<file path="src/rtl/data_memory_dump_ctrl.sv">
// -----------------------------------------------------------------------------
// data_memory_dump_ctrl
//   Debug-side sequencer that dumps the data memory over the UART TX path.
//   On a start request it walks the debug read pointer from word 0 up to
//   NUM_WORDS-1, waits READ_LATENCY cycles for each word to appear on the
//   debug read port, latches it, and streams it as four bytes (MSB first)
//   over a valid/ready handshake. A one-cycle done pulse closes the dump.
//
// Ports:
//   i_clock        system clock, rising edge
//   i_reset        asynchronous active-low reset
//   i_start        dump request, level-sampled only while idle
//   i_mem_data     word returned by the data memory debug read port
//   o_mem_pointer  word address driven to the data memory debug port
//   o_tx_data      byte presented to the UART transmitter
//   o_tx_valid     o_tx_data holds a byte to be transferred
//   i_tx_ready     UART transmitter can accept a byte
//   o_busy         dump in progress
//   o_done         one-cycle pulse after the last byte has been accepted
// -----------------------------------------------------------------------------
module data_memory_dump_ctrl #(
  parameter int TAM_DATA     = 32,
  parameter int NUM_DIREC    = 7,
  parameter int NUM_WORDS    = 128,
  parameter int READ_LATENCY = 1
) (
  input  logic                 i_clock,
  input  logic                 i_reset,
  input  logic                 i_start,
  input  logic [TAM_DATA-1:0]  i_mem_data,
  output logic [NUM_DIREC-1:0] o_mem_pointer,
  output logic [7:0]           o_tx_data,
  output logic                 o_tx_valid,
  input  logic                 i_tx_ready,
  output logic                 o_busy,
  output logic                 o_done
);

  typedef enum logic [2:0] {
    ST_IDLE = 3'd0,
    ST_ADDR = 3'd1,
    ST_LOAD = 3'd2,
    ST_SEND = 3'd3,
    ST_DONE = 3'd4
  } state_t;

  localparam logic [NUM_DIREC-1:0] LAST_PTR = NUM_DIREC'(NUM_WORDS - 1);
  localparam logic [NUM_DIREC-1:0] PTR_ONE  = NUM_DIREC'(1);
  // Counter value on the last ADDR cycle: after READ_LATENCY cycles the word
  // on i_mem_data belongs to the current pointer.
  localparam logic [2:0]           LAT_LAST = 3'(READ_LATENCY - 1);

  // Byte lane selection, index 0 is the most significant byte.
  function automatic logic [7:0] sel_byte(input logic [31:0] word,
                                          input logic [1:0]  idx);
    logic [7:0] b;
    case (idx)
      2'd0:    b = word[31:24];
      2'd1:    b = word[23:16];
      2'd2:    b = word[15:8];
      2'd3:    b = word[7:0];
      default: b = 8'd0;
    endcase
    return b;
  endfunction

  state_t                 state_r, state_nxt_s;
  logic [NUM_DIREC-1:0]   ptr_r, ptr_nxt_s;
  logic [7:0]             tx_data_r, tx_data_nxt_s;
  logic                   tx_valid_r, tx_valid_nxt_s;
  logic                   busy_r, busy_nxt_s;
  logic                   done_r, done_nxt_s;
  logic [TAM_DATA-1:0]    word_r, word_nxt_s;
  logic [1:0]             idx_r, idx_nxt_s;
  logic [2:0]             lat_r, lat_nxt_s;

  // Next-state and next-output computation for the dump sequencer.
  always_comb begin
    state_nxt_s    = state_r;
    ptr_nxt_s      = ptr_r;
    tx_data_nxt_s  = tx_data_r;
    tx_valid_nxt_s = tx_valid_r;
    busy_nxt_s     = busy_r;
    done_nxt_s     = 1'b0;
    word_nxt_s     = word_r;
    idx_nxt_s      = idx_r;
    lat_nxt_s      = lat_r;

    case (state_r)
      ST_IDLE: begin
        busy_nxt_s = 1'b0;
        if (i_start) begin
          state_nxt_s = ST_ADDR;
          ptr_nxt_s   = '0;
          busy_nxt_s  = 1'b1;
          lat_nxt_s   = 3'd0;
        end else begin
          state_nxt_s = ST_IDLE;
        end
      end

      ST_ADDR: begin
        lat_nxt_s = lat_r + 3'd1;
        if (lat_r == LAT_LAST) begin
          state_nxt_s = ST_LOAD;
        end else begin
          state_nxt_s = ST_ADDR;
        end
      end

      ST_LOAD: begin
        word_nxt_s     = i_mem_data;
        idx_nxt_s      = 2'd0;
        tx_data_nxt_s  = sel_byte(i_mem_data, 2'd0);
        tx_valid_nxt_s = 1'b1;
        state_nxt_s    = ST_SEND;
      end

      ST_SEND: begin
        // Without a transfer everything holds, so valid never drops early
        // and the presented byte stays stable under backpressure.
        if (tx_valid_r && i_tx_ready) begin
          if (idx_r != 2'd3) begin
            idx_nxt_s     = idx_r + 2'd1;
            tx_data_nxt_s = sel_byte(word_r, idx_r + 2'd1);
          end else begin
            tx_valid_nxt_s = 1'b0;
            if (ptr_r == LAST_PTR) begin
              state_nxt_s = ST_DONE;
              done_nxt_s  = 1'b1;
            end else begin
              ptr_nxt_s   = ptr_r + PTR_ONE;
              lat_nxt_s   = 3'd0;
              state_nxt_s = ST_ADDR;
            end
          end
        end else begin
          state_nxt_s = ST_SEND;
        end
      end

      ST_DONE: begin
        ptr_nxt_s   = '0;
        busy_nxt_s  = 1'b0;
        state_nxt_s = ST_IDLE;
      end

      default: begin
        state_nxt_s    = ST_IDLE;
        ptr_nxt_s      = '0;
        tx_data_nxt_s  = 8'd0;
        tx_valid_nxt_s = 1'b0;
        busy_nxt_s     = 1'b0;
        word_nxt_s     = '0;
        idx_nxt_s      = 2'd0;
        lat_nxt_s      = 3'd0;
      end
    endcase
  end

  // State and output registers; reset aborts any dump in progress.
  always_ff @(posedge i_clock or negedge i_reset) begin
    if (!i_reset) begin
      state_r    <= ST_IDLE;
      ptr_r      <= '0;
      tx_data_r  <= 8'd0;
      tx_valid_r <= 1'b0;
      busy_r     <= 1'b0;
      done_r     <= 1'b0;
      word_r     <= '0;
      idx_r      <= 2'd0;
      lat_r      <= 3'd0;
    end else begin
      state_r    <= state_nxt_s;
      ptr_r      <= ptr_nxt_s;
      tx_data_r  <= tx_data_nxt_s;
      tx_valid_r <= tx_valid_nxt_s;
      busy_r     <= busy_nxt_s;
      done_r     <= done_nxt_s;
      word_r     <= word_nxt_s;
      idx_r      <= idx_nxt_s;
      lat_r      <= lat_nxt_s;
    end
  end

  assign o_mem_pointer = ptr_r;
  assign o_tx_data     = tx_data_r;
  assign o_tx_valid    = tx_valid_r;
  assign o_busy        = busy_r;
  assign o_done        = done_r;

endmodule

</file>
<file path="config.mk">
export PLATFORM = ihp-sg13g2
export DESIGN_NAME = data_memory_dump_ctrl
export DESIGN_NICKNAME = d
export VERILOG_FILES = /design/src/rtl/data_memory_dump_ctrl.sv
export SDC_FILE = /design/constraint.sdc
export NUM_CORES = 1
export LEC_CHECK = 0
export CAP_MARGIN = 10
export CORE_AREA = 20 20 114 117
export DETAILED_ROUTE_END_ITERATION = 8
export DIE_AREA = 0 0 134 137
export DONT_BUFFER_PORTS = 1
export PLACE_DENSITY_LB_ADDON = 0.3
export SYNTH_ARGS = -nofsm -noshare
export SYNTH_HDL_FRONTEND = slang
export SYNTH_SLANG_ARGS = --single-unit
export TNS_END_PERCENT = 50
</file>
<file path="constraint.sdc">
create_clock -name i_clock -period 1.2 [get_ports i_clock]
set_input_delay 0 -clock i_clock [delete_from_list [all_inputs] [get_ports i_clock]]
set_output_delay 0 -clock i_clock [all_outputs]
set_load 0.005 [all_outputs]
</file>
==> flow_summary.ini, run 1 <==
[die]
rows = 24
core_um2 = 8491
initial_core_util_pct = 60.96
die_y_um = 137
pin_count = 54
die_w_um = 134
die-area_um2 = 18360
tap_cells = 0

[logic_synthesis]
synth_top_cell_by_area = dfrbpq_1
yosysMostFrequentCell = dfrbpq_1
syn_area_per_cell_um2 = 17.79
synthTopCellsByCount = dfrbpq_1 (58), inv_1 (48), a22oi_1 (47), nand2_1 (20), mux2_1 (17)
seq_area_frac_synth_pct = 54.91
synth_top_flop_cell = dfrbpq_1
syn_inst = 291
synth_warnings = 1
synth_top_area_share_pct = 54.91
synthDistinctLibCells = 24
synth_seq_cells = 58
synth_nets = 327
synth_area_um2 = 5176
synth_area_leaders = dfrbpq_1 (55%), a22oi_1 (9.9%), mux2_1 (6.0%)

[finish]
drive_above_1_share_pct = 9.392
nets = 394
area_growth_syn_to_layout_pct = 20.57
regArea_um2 = 2841
num_antenna_cells = 0
multi_input_area_um2 = 1822
fin_util_pct = 73.50
fin_cells = 362
fill_cells = 365

[cts]
numCtsBuffers = 17
cts_tree = done
cts-root-buf = buf_4
clk_latency_ns = 0.33
path_clk_slew_ns = 0.03
htreeDepth = 4
cts.sinks = 58
ctsLongestPathBuffers = 2

[setup_path]
cp.required_ns = 1.41
crit_buf_inv = 2
critPathTopFamily = compound AO/OA/AOI/OAI gates
crit_type = register to register
end_kind = register
slowest_delay_ns = 0.27
crit_chain = buf_1 > o21ai_1 > buf_1 > a221oi_1 > a21o_1
critPathLaunchType = register
slowest_stage = dfrbpq_1
crit_top_cell = buf_1
cp.arrival_ns = 1.32
crit_path_max_fanout = 8

[timing]
finClkSkew_ns = 0.003696
drv_fanout = 2
min_period_ns = 1.112
max_slew_margin_pct = 87.79
fmax_mhz = 899.6
hold_viol_final = 0
post-route-period-util_pct = 92.64
setup_tns_ns = 0
rsz0062_at_grt = no
worstMarginPinSlew_ns = 0.3061
setup_violations = 0
slew_violations = 0
worst_slack_ns = 0.08838

[global_routing]
grt.overflow.total = 0
track_usage_pct = 7.910
antenna_found_initial = 0
grt_pass1_wl_mm = 15.83
grt_pass1_vias = 2382
grt_max_degree = 59

[drt]
antenna_left = 0
vias = 2396
wire_per_inst_um = 28.36
drt-total-wl_mm = 10.27
drc = 0
dr.pass1.iters = 4
drt_iter0_drc = 187
via_per_inst = 6.619

[pwr]
p_per_area_nw_per_um2 = 1264
p_leak_nw = 188.6
peakVddDrop_mv = 8.924

[placed_design]
dpl_worst_slack_ns = 0.02243
io_buffers = 0
place.gp.congestion = 0.5066
placed_cells = 301
dp_hpwl_mm = 7.079

[min_path]
hold_path_class = input port to register

[outcome]
violations = max-fanout violations
outcome = complete, but fails checks

[run]
cap_violations = 0
==> flip-flops by register name (all words and copies together), names as in the netlist <==
signal and count:
idx_r 2, lat_r 3, o_busy 1, o_done 1
o_mem_pointer 7, o_tx_data 8, o_tx_valid 1, state_r 3
word_r 32
==> repair_timing <==
action	4_1_cts	5_1_grt
setup endpoints to repair	0	27
hold endpoints to repair	107	58
resized for setup	0	6
hold buffers	34	2
setup buffers	0	2
==> routing by layer <==
| metal | vias up | track usage [%] | wire, µm |
|---|---|---|---|
| Metal3 | 89 | 11.33 | 4122 |
| Metal1 | 1199 | - | - |
| Metal5 | - | 0 | 0 |
| Metal2 | 1108 | 21.25 | 5577 |
| Metal4 | 0 | 0.1752 | 567 |
==> power breakdown <==
part | total [mW] | internal [mW] | switching, mW
clock | 1.56 | 1.02 | 0.545
combinational | 2.16 | 1.03 | 1.13
sequential | 4.16 | 3.78 | 0.384
==> cell type report <==
type,count,area share [%]
Inverter,48,4.186
Multi-Input combinational cell,164,29.19
Clock inverter,6,0.5233
Sequential cell,58,45.52
Timing Repair Buffer,69,14.30
Clock buffer,17,6.279
==> through the flow <==
step	total power, mW	area (µm²)	hold WS, ns
2_1_floorplan	5.700	5176	0.09701
3_3_place_gp	6.041	5158	0.1085
3_5_place_dp	6.130	5158	0.1116
4_1_cts	7.787	6138	-0.2216
5_1_grt	8.274	6242	0.03403
6_report	7.887	6242	0.04301
==> worst min-delay path, delay by kind of cell <==
family	cells	cell delay, ns
AND/OR/NAND/NOR	1	0.03
AO/OA/AOI/OAI	3	0.28
==> worst paths after layout <==
kind                       startpoint            to  slack, ns  depth (start not counted)
setup reg to reg           state_r[1]  o_tx_data[7]       0.09                          5
setup / recovery           state_r[1]  o_tx_data[7]       0.09                          5
hold reg to reg            word_r[14]    word_r[14]       0.32                          2
max in group asynchronous     i_reset     word_r[9]       0.80                          2
hold / removal                i_start      lat_r[1]       0.04                          4
min in group asynchronous     i_reset    word_r[29]       0.35                          2
==> cells by family (layout without fill, tap and decap cells) <==
logic type | Yosys count | count (layout) | share of synthesized area, %
and+or+nand+nor | 58 | 58 | 10.24
buffers and inverters | 69 | 140 | 9.958
AOI/OAI and AO/OA | 89 | 89 | 18.93
muxes | 17 | 17 | 5.961
DFF | 58 | 58 | 54.91
==> cells in the final DEF, fill, tap and decap left out <==
| cell type | Yosys | layout |
|---|---|---|
| nand2_1 | 20 | 20 |
| and2_2 | 0 | 1 |
| a22oi_1 | 47 | 47 |
| and2_1 | 10 | 9 |
| a21o_1 | 11 | 11 |
| and4_2 | 1 | 1 |
| a221oi_1 | 9 | 9 |
| and3_1 | 2 | 2 |
| nor2_1 | 6 | 6 |
| buf_1 | 6 | 21 |
| nand3_1 | 3 | 3 |
| dfrbpq_1 | 58 | 58 |
| and4_1 | 3 | 3 |
| o21ai_1 | 11 | 11 |
| mux2_1 | 17 | 17 |
| a21oi_1 | 11 | 11 |
| buf_2 | 8 | 11 |
| buf_16 | 0 | 1 |
| or4_1 | 1 | 1 |
| dlygate4sd3_1 | 0 | 35 |
| inv_1 | 48 | 54 |
| nand3b_1 | 2 | 2 |
| nand2b_1 | 4 | 4 |
| buf_8 | 4 | 17 |
| nor2b_2 | 2 | 2 |
| buf_4 | 3 | 1 |
| nor3_1 | 4 | 4 |
No activity file was read; power rests on OpenSTA's default activity.
==> run 2: changes to the inputs <==
clock period = 1.3 ns   (was 1.2 ns; I/O delays follow)
==> flow_summary.ini, run 2 (same netlist as run 1, synthesis figures left out) <==
[outcome]
outcome = complete, but fails checks
violations = max-fanout violations

[setup_path]
slowest_delay_ns = 0.25
crit_type = register to register
end_kind = register
cp.arrival_ns = 1.43
crit_path_max_fanout = 8
cp.required_ns = 1.50
crit_chain = buf_1 > nand2b_1 > and2_1 > buf_1 > a22oi_1 > inv_1
reg2reg_depth = 6
slowest_stage = dfrbpq_1
crit_top_cell = buf_1
critPathLaunchType = register

[timing]
setup_violations = 0
finClkSkew_ns = 0.005124
drv_fanout = 2
max_slew_margin_pct = 86.09
post-route-period-util_pct = 93.96
hold_viol_final = 0
rsz0062_at_grt = no
worst_slack_ns = 0.07848
fmax_mhz = 818.7
min_period_ns = 1.222
worstMarginPinSlew_ns = 0.3489
setup_tns_ns = 0
slew_violations = 0

[finish]
layout_common_cells = dfrbpq_1 (58), inv_1 (54), a22oi_1 (47), dlygate4sd3_1 (35), buf_1 (24)
largest_reg_flops = 32
nets = 385
num_antenna_cells = 0
fill_cells = 370
regMostFlops = word_r
final_common_cell = dfrbpq_1
area_growth_syn_to_layout_pct = 18.58
drive_above_1_share_pct = 5.949

[pwr]
p_per_area_nw_per_um2 = 1169
switchingPower_mw = 1.886
p_seq_share_pct = 53.9
switching_share_pct = 26.29
peakVddDrop_mv = 9.266
combPwrFrac_pct = 25.8
p_total_mw = 7.176
p_leak_nw = 195.3
clock_power_share_pct = 20.3
power.internal_mw = 5.289

[drt]
dr.pass1.iters = 4
via_per_inst = 6.592
antenna_left = 0
routed-wl-metal3_mm = 4.078
wire_per_inst_um = 28.38
drc = 0
vias = 2327
wl_metal2_mm = 5.259
drt_iter0_drc = 147
drt-total-wl_mm = 10.02
wl_metal4_um = 681

[run]
cap_violations = 0

[min_path]
whs_path_depth = 4
hold_path_class = input port to register

[placed_design]
io_buffers = 0
dp_hpwl_mm = 6.819
place.gp.congestion = 0.5189
dpl_worst_slack_ns = 0.1353

[cts]
clk_latency_ns = 0.33
numCtsBuffers = 17
postCtsSetupBuffers = 0
cts.sinks = 58
hold_buffers = 34
cts-root-buf = buf_4
cts_tree = done
path_clk_slew_ns = 0.03
post_cts_resized = 0
htreeDepth = 4
ctsLongestPathBuffers = 2

[die]
tap_cells = 0
initial_core_util_pct = 60.96
core_um2 = 8491
pin_count = 54
die-area_um2 = 18360
rows = 24
die_y_um = 137
die_w_um = 134

[global_routing]
antenna_found_initial = 0
grt_pass1_wl_mm = 16.03
grt_max_degree = 59
grt.overflow.total = 0
track_usage_pct = 7.916
grt_pass1_vias = 2440
==> run 2: cell types whose count changed in the layout (fill, tap and decap cells not counted) <==
cell,before,now
and2_1,9,10
and2_2,1,0
buf_1,21,24
buf_2,11,0
buf_8,17,16
==> run 2: worst max-delay path: cells and delay by family (launching register included) <==
kind | cells | cell delay (ns)
buffers and inverters | 3 | 0.43
AND/OR/NAND/NOR | 2 | 0.30
flip-flops | 1 | 0.25
AO/OA/AOI/OAI | 1 | 0.13
==> run 2: power by group through the flow <==
stage / logic (mW) / registers, mW / clock network, mW
2_1_floorplan: 1.51 / 3.75 / 0
3_3_place_gp: 1.67 / 3.88 / 0
3_5_place_dp: 1.72 / 3.89 / 0
4_1_cts: 1.80 / 3.87 / 1.47
5_1_grt: 2.07 / 3.94 / 1.55
6_report: 1.85 / 3.87 / 1.45
==> run 2: final timing paths <==
kind                             from          to  slack [ns]
max                        state_r[0]  word_r[27]        0.08
min                           i_start    lat_r[1]        0.07
max reg2reg                state_r[0]  word_r[27]        0.08
min reg2reg                 word_r[3]   word_r[3]        0.32
max in group asynchronous     i_reset  word_r[17]        0.90
min in group asynchronous     i_reset  word_r[12]        0.36
==> run 2: per-layer routing <==
layer | vias to the layer above | part of all wire (%) | track usage [%]
Metal1 | 1181 | - | -
Metal2 | 1074 | 52 | 20.65
Metal3 | 72 | 41 | 11.26
Metal4 | 0 | 6.8 | 0.9009
Metal5 | - | 0 | 0
==> run 2: layout make-up <==
cell class	instances	area (µm²)	share of cell area (%)
Clock buffer	17	391.9	6.385
Timing Repair Buffer	60	791.1	12.89
Inverter	48	261.3	4.257
Clock inverter	6	32.66	0.5321
Multi-Input combinational cell	164	1820	29.65
Sequential cell	58	2841	46.29
==> run 2: metrics by stage <==
| stage | instances | hold WS, ns | util, % | instance area (µm²) |
|---|---|---|---|---|
| final | 353 | 0.06521 | 72.29 | 6138 |
| after CTS | 351 | -0.2117 | 71.56 | 6076 |
| after detailed placement | 294 | 0.1126 | 60.02 | 5097 |
| after global routing | 353 | 0.06398 | 72.29 | 6138 |
| after floorplan | 291 | 0.09701 | - | 5176 |
| after global placement | 294 | 0.1127 | 60.02 | 5097 |
==> run 3: changes to the inputs <==
ABC_AREA = 1   (was unset)
==> flow_summary.ini, run 3 <==
[outcome]
outcome = complete, but fails checks
violations = max-fanout violations

[pwr]
switchingPower_mw = 1.575
p_total_mw = 6.416
peakVddDrop_mv = 17.15
switching_share_pct = 24.55
power.internal_mw = 4.841
combPwrFrac_pct = 20.9
clock_power_share_pct = 22.6
p_per_area_nw_per_um2 = 1019
p_leak_nw = 183.9
p_seq_share_pct = 56.5

[finish]
final_cell_area_um2 = 6296
drive_above_1_share_pct = 9.198
num_antenna_cells = 0
nets = 456
fill_cells = 374
final_common_cell = nand2_1
largest_reg_flops = 32
layout_common_cells = nand2_1 (127), dfrbpq_1 (57), inv_1 (51), o21ai_1 (38), dlygate4sd3_1 (35)
regMostFlops = word_r
fin_cells = 424
area_growth_syn_to_layout_pct = 22.66

[cts]
htreeDepth = 4
cts_tree = done
cts-root-buf = buf_4
cts.sinks = 58
clk_latency_ns = 0.33
path_clk_slew_ns = 0.03
ctsLongestPathBuffers = 2
numCtsBuffers = 17

[die]
rows = 24
initial_core_util_pct = 60.45
die-area_um2 = 18360
die_y_um = 137
core_um2 = 8491
pin_count = 54
die_w_um = 134
tap_cells = 0

[setup_path]
slowest_delay_ns = 0.21
slowest_stage = dfrbpq_1
critPathTopFamily = buffers and inverters
end_kind = register
critPathLaunchType = register
crit_chain = nor2_1 > nand2_1 > inv_2 > buf_2 > buf_1 > nand2_1 > o21ai_1
cp.required_ns = 1.49
crit_top_cell = nand2_1
cp.arrival_ns = 1.39
crit_type = register to register
crit_path_max_fanout = 7
crit_buf_inv = 3

[drt]
drt-total-wl_mm = 10.05
via_per_inst = 5.830
wire_per_inst_um = 23.70
routed-wl-metal3_mm = 4.134
antenna_left = 0
drt_iter0_drc = 142
wl_metal2_mm = 5.490
vias = 2472
drc = 0
wl_metal4_um = 356
dr.pass1.iters = 4

[placed_design]
dp_hpwl_mm = 6.801
dpl_cell_area_um2 = 5222
io_buffers = 0
placed_cells = 364
place.gp.congestion = 0.5116

[logic_synthesis]
synth_warnings = 1
seq_area_frac_synth_pct = 55.36
synth_area_leaders = dfrbpq_1 (55%), nand2_1 (18%), o21ai_1 (6.7%)
syn_area_per_cell_um2 = 14.67
synth_area_um2 = 5133
synthTopCellsByCount = nand2_1 (127), dfrbpq_1 (58), inv_1 (46), o21ai_1 (38), nor2_1 (15)
synth_top_area_share_pct = 55.36
yosysMostFrequentCell = nand2_1
synthDistinctLibCells = 23
syn_inst = 350
synth_seq_cells = 58
synth_top_flop_cell = dfrbpq_1
synth_nets = 386
synth_top_cell_by_area = dfrbpq_1

[global_routing]
globalRoutemetal2Util_pct = 20.55
grt.overflow.total = 0
track_usage_pct = 7.839
antenna_found_initial = 0
use_metal3_pct = 11.76
top_usage_layer = Metal2
grt_max_degree = 59
grt_pass1_vias = 2491
use_metal4_pct = 0
grt_pass1_wl_mm = 15.90

[timing]
min_period_ns = 1.196
finClkSkew_ns = 0.005892
worstMarginPinSlew_ns = 0.2833
drv_fanout = 2
setup_tns_ns = 0
rsz0062_at_grt = no
slew_violations = 0
setup_violations = 0
max_slew_margin_pct = 88.70
hold_viol_final = 0
post-route-period-util_pct = 91.97
fmax_mhz = 836.4

[min_path]
hold_path_class = input port to register

[run]
cap_violations = 0
==> run 3: cells by family (layout without fill, tap and decap cells) <==
group                  count (synthesis)  count (layout)  share of synthesized area [%]
AND/OR/NAND/NOR                      175             175                          26.34
buffers and inverters                 60             134                          7.565
XOR/XNOR                               2               2                         0.5656
flip-flops                            58              58                          55.36
AO/OA/AOI/OAI                         55              55                          10.17
==> run 3: power by group through the flow <==
stage | sequential (mW) | combinational, mW | clock [mW]
floorplan | 3.54 | 0.926 | 0
global placement | 3.63 | 1.14 | 0
detailed placement | 3.65 | 1.20 | 0
CTS | 3.63 | 1.27 | 1.47
global route | 3.69 | 1.52 | 1.56
finish | 3.63 | 1.34 | 1.45
==> run 3: worst paths after layout <==
kind / startpoint / end / slack [ns] / cells after the start
max: state_r[2] / word_r[6] / 0.10 / 7
min: i_mem_data[2] / word_r[2] / 0.15 / 3
max reg2reg: state_r[2] / word_r[6] / 0.10 / 7
min reg2reg: lat_r[1] / lat_r[1] / 0.30 / 2
max in group asynchronous: i_reset / o_mem_pointer[2] / 0.89 / 2
min in group asynchronous: i_reset / lat_r[2] / 0.36 / 2
==> run 3: area by class of cell <==
type / instances / area, µm² / area share (%)
clock buffer: 17 / 391.9 / 6.225
clock inverter: 6 / 32.66 / 0.5187
inverter: 50 / 284.9 / 4.524
multi-input combinational: 232 / 1920 / 30.49
sequential: 58 / 2843 / 45.16
timing repair buffer: 61 / 823.7 / 13.08
==> run 3: routing by layer <==
layer | share of wire (%) | vias to the layer above
Metal5 | 0.69 | -
Metal4 | 3.5 | 7
Metal3 | 41 | 57
Metal2 | 55 | 1105
Metal1 | - | 1303
==> run 3: worst register-to-register path: stages, from the launching register on <==
cell and delay (ns):
dfrbpq_1 0.21, nor2_1 0.15, nand2_1 0.15, inv_2 0.12, buf_2 0.15, buf_1 0.16, nand2_1 0.08, o21ai_1 0.04
==> run 3: metrics by stage <==
step | utilization, % | hold WS [ns] | setup slack [ns]
floorplan | - | 0.09701 | 0.3434
detailed placement | 61.50 | 0.1051 | 0.05919
CTS | 73.03 | -0.2136 | 0.04466
global placement | 61.50 | 0.1005 | 0.09769
finish | 74.15 | 0.1505 | 0.1044
global route | 74.15 | 0.1295 | 0.01396
==> run 3: what timing repair did <==
action,in CTS,in global routing
resized for setup,0,7
setup buffers,0,1
endpoints found under the hold margin,109,58
hold buffers,34,2
setup endpoints to repair,0,23
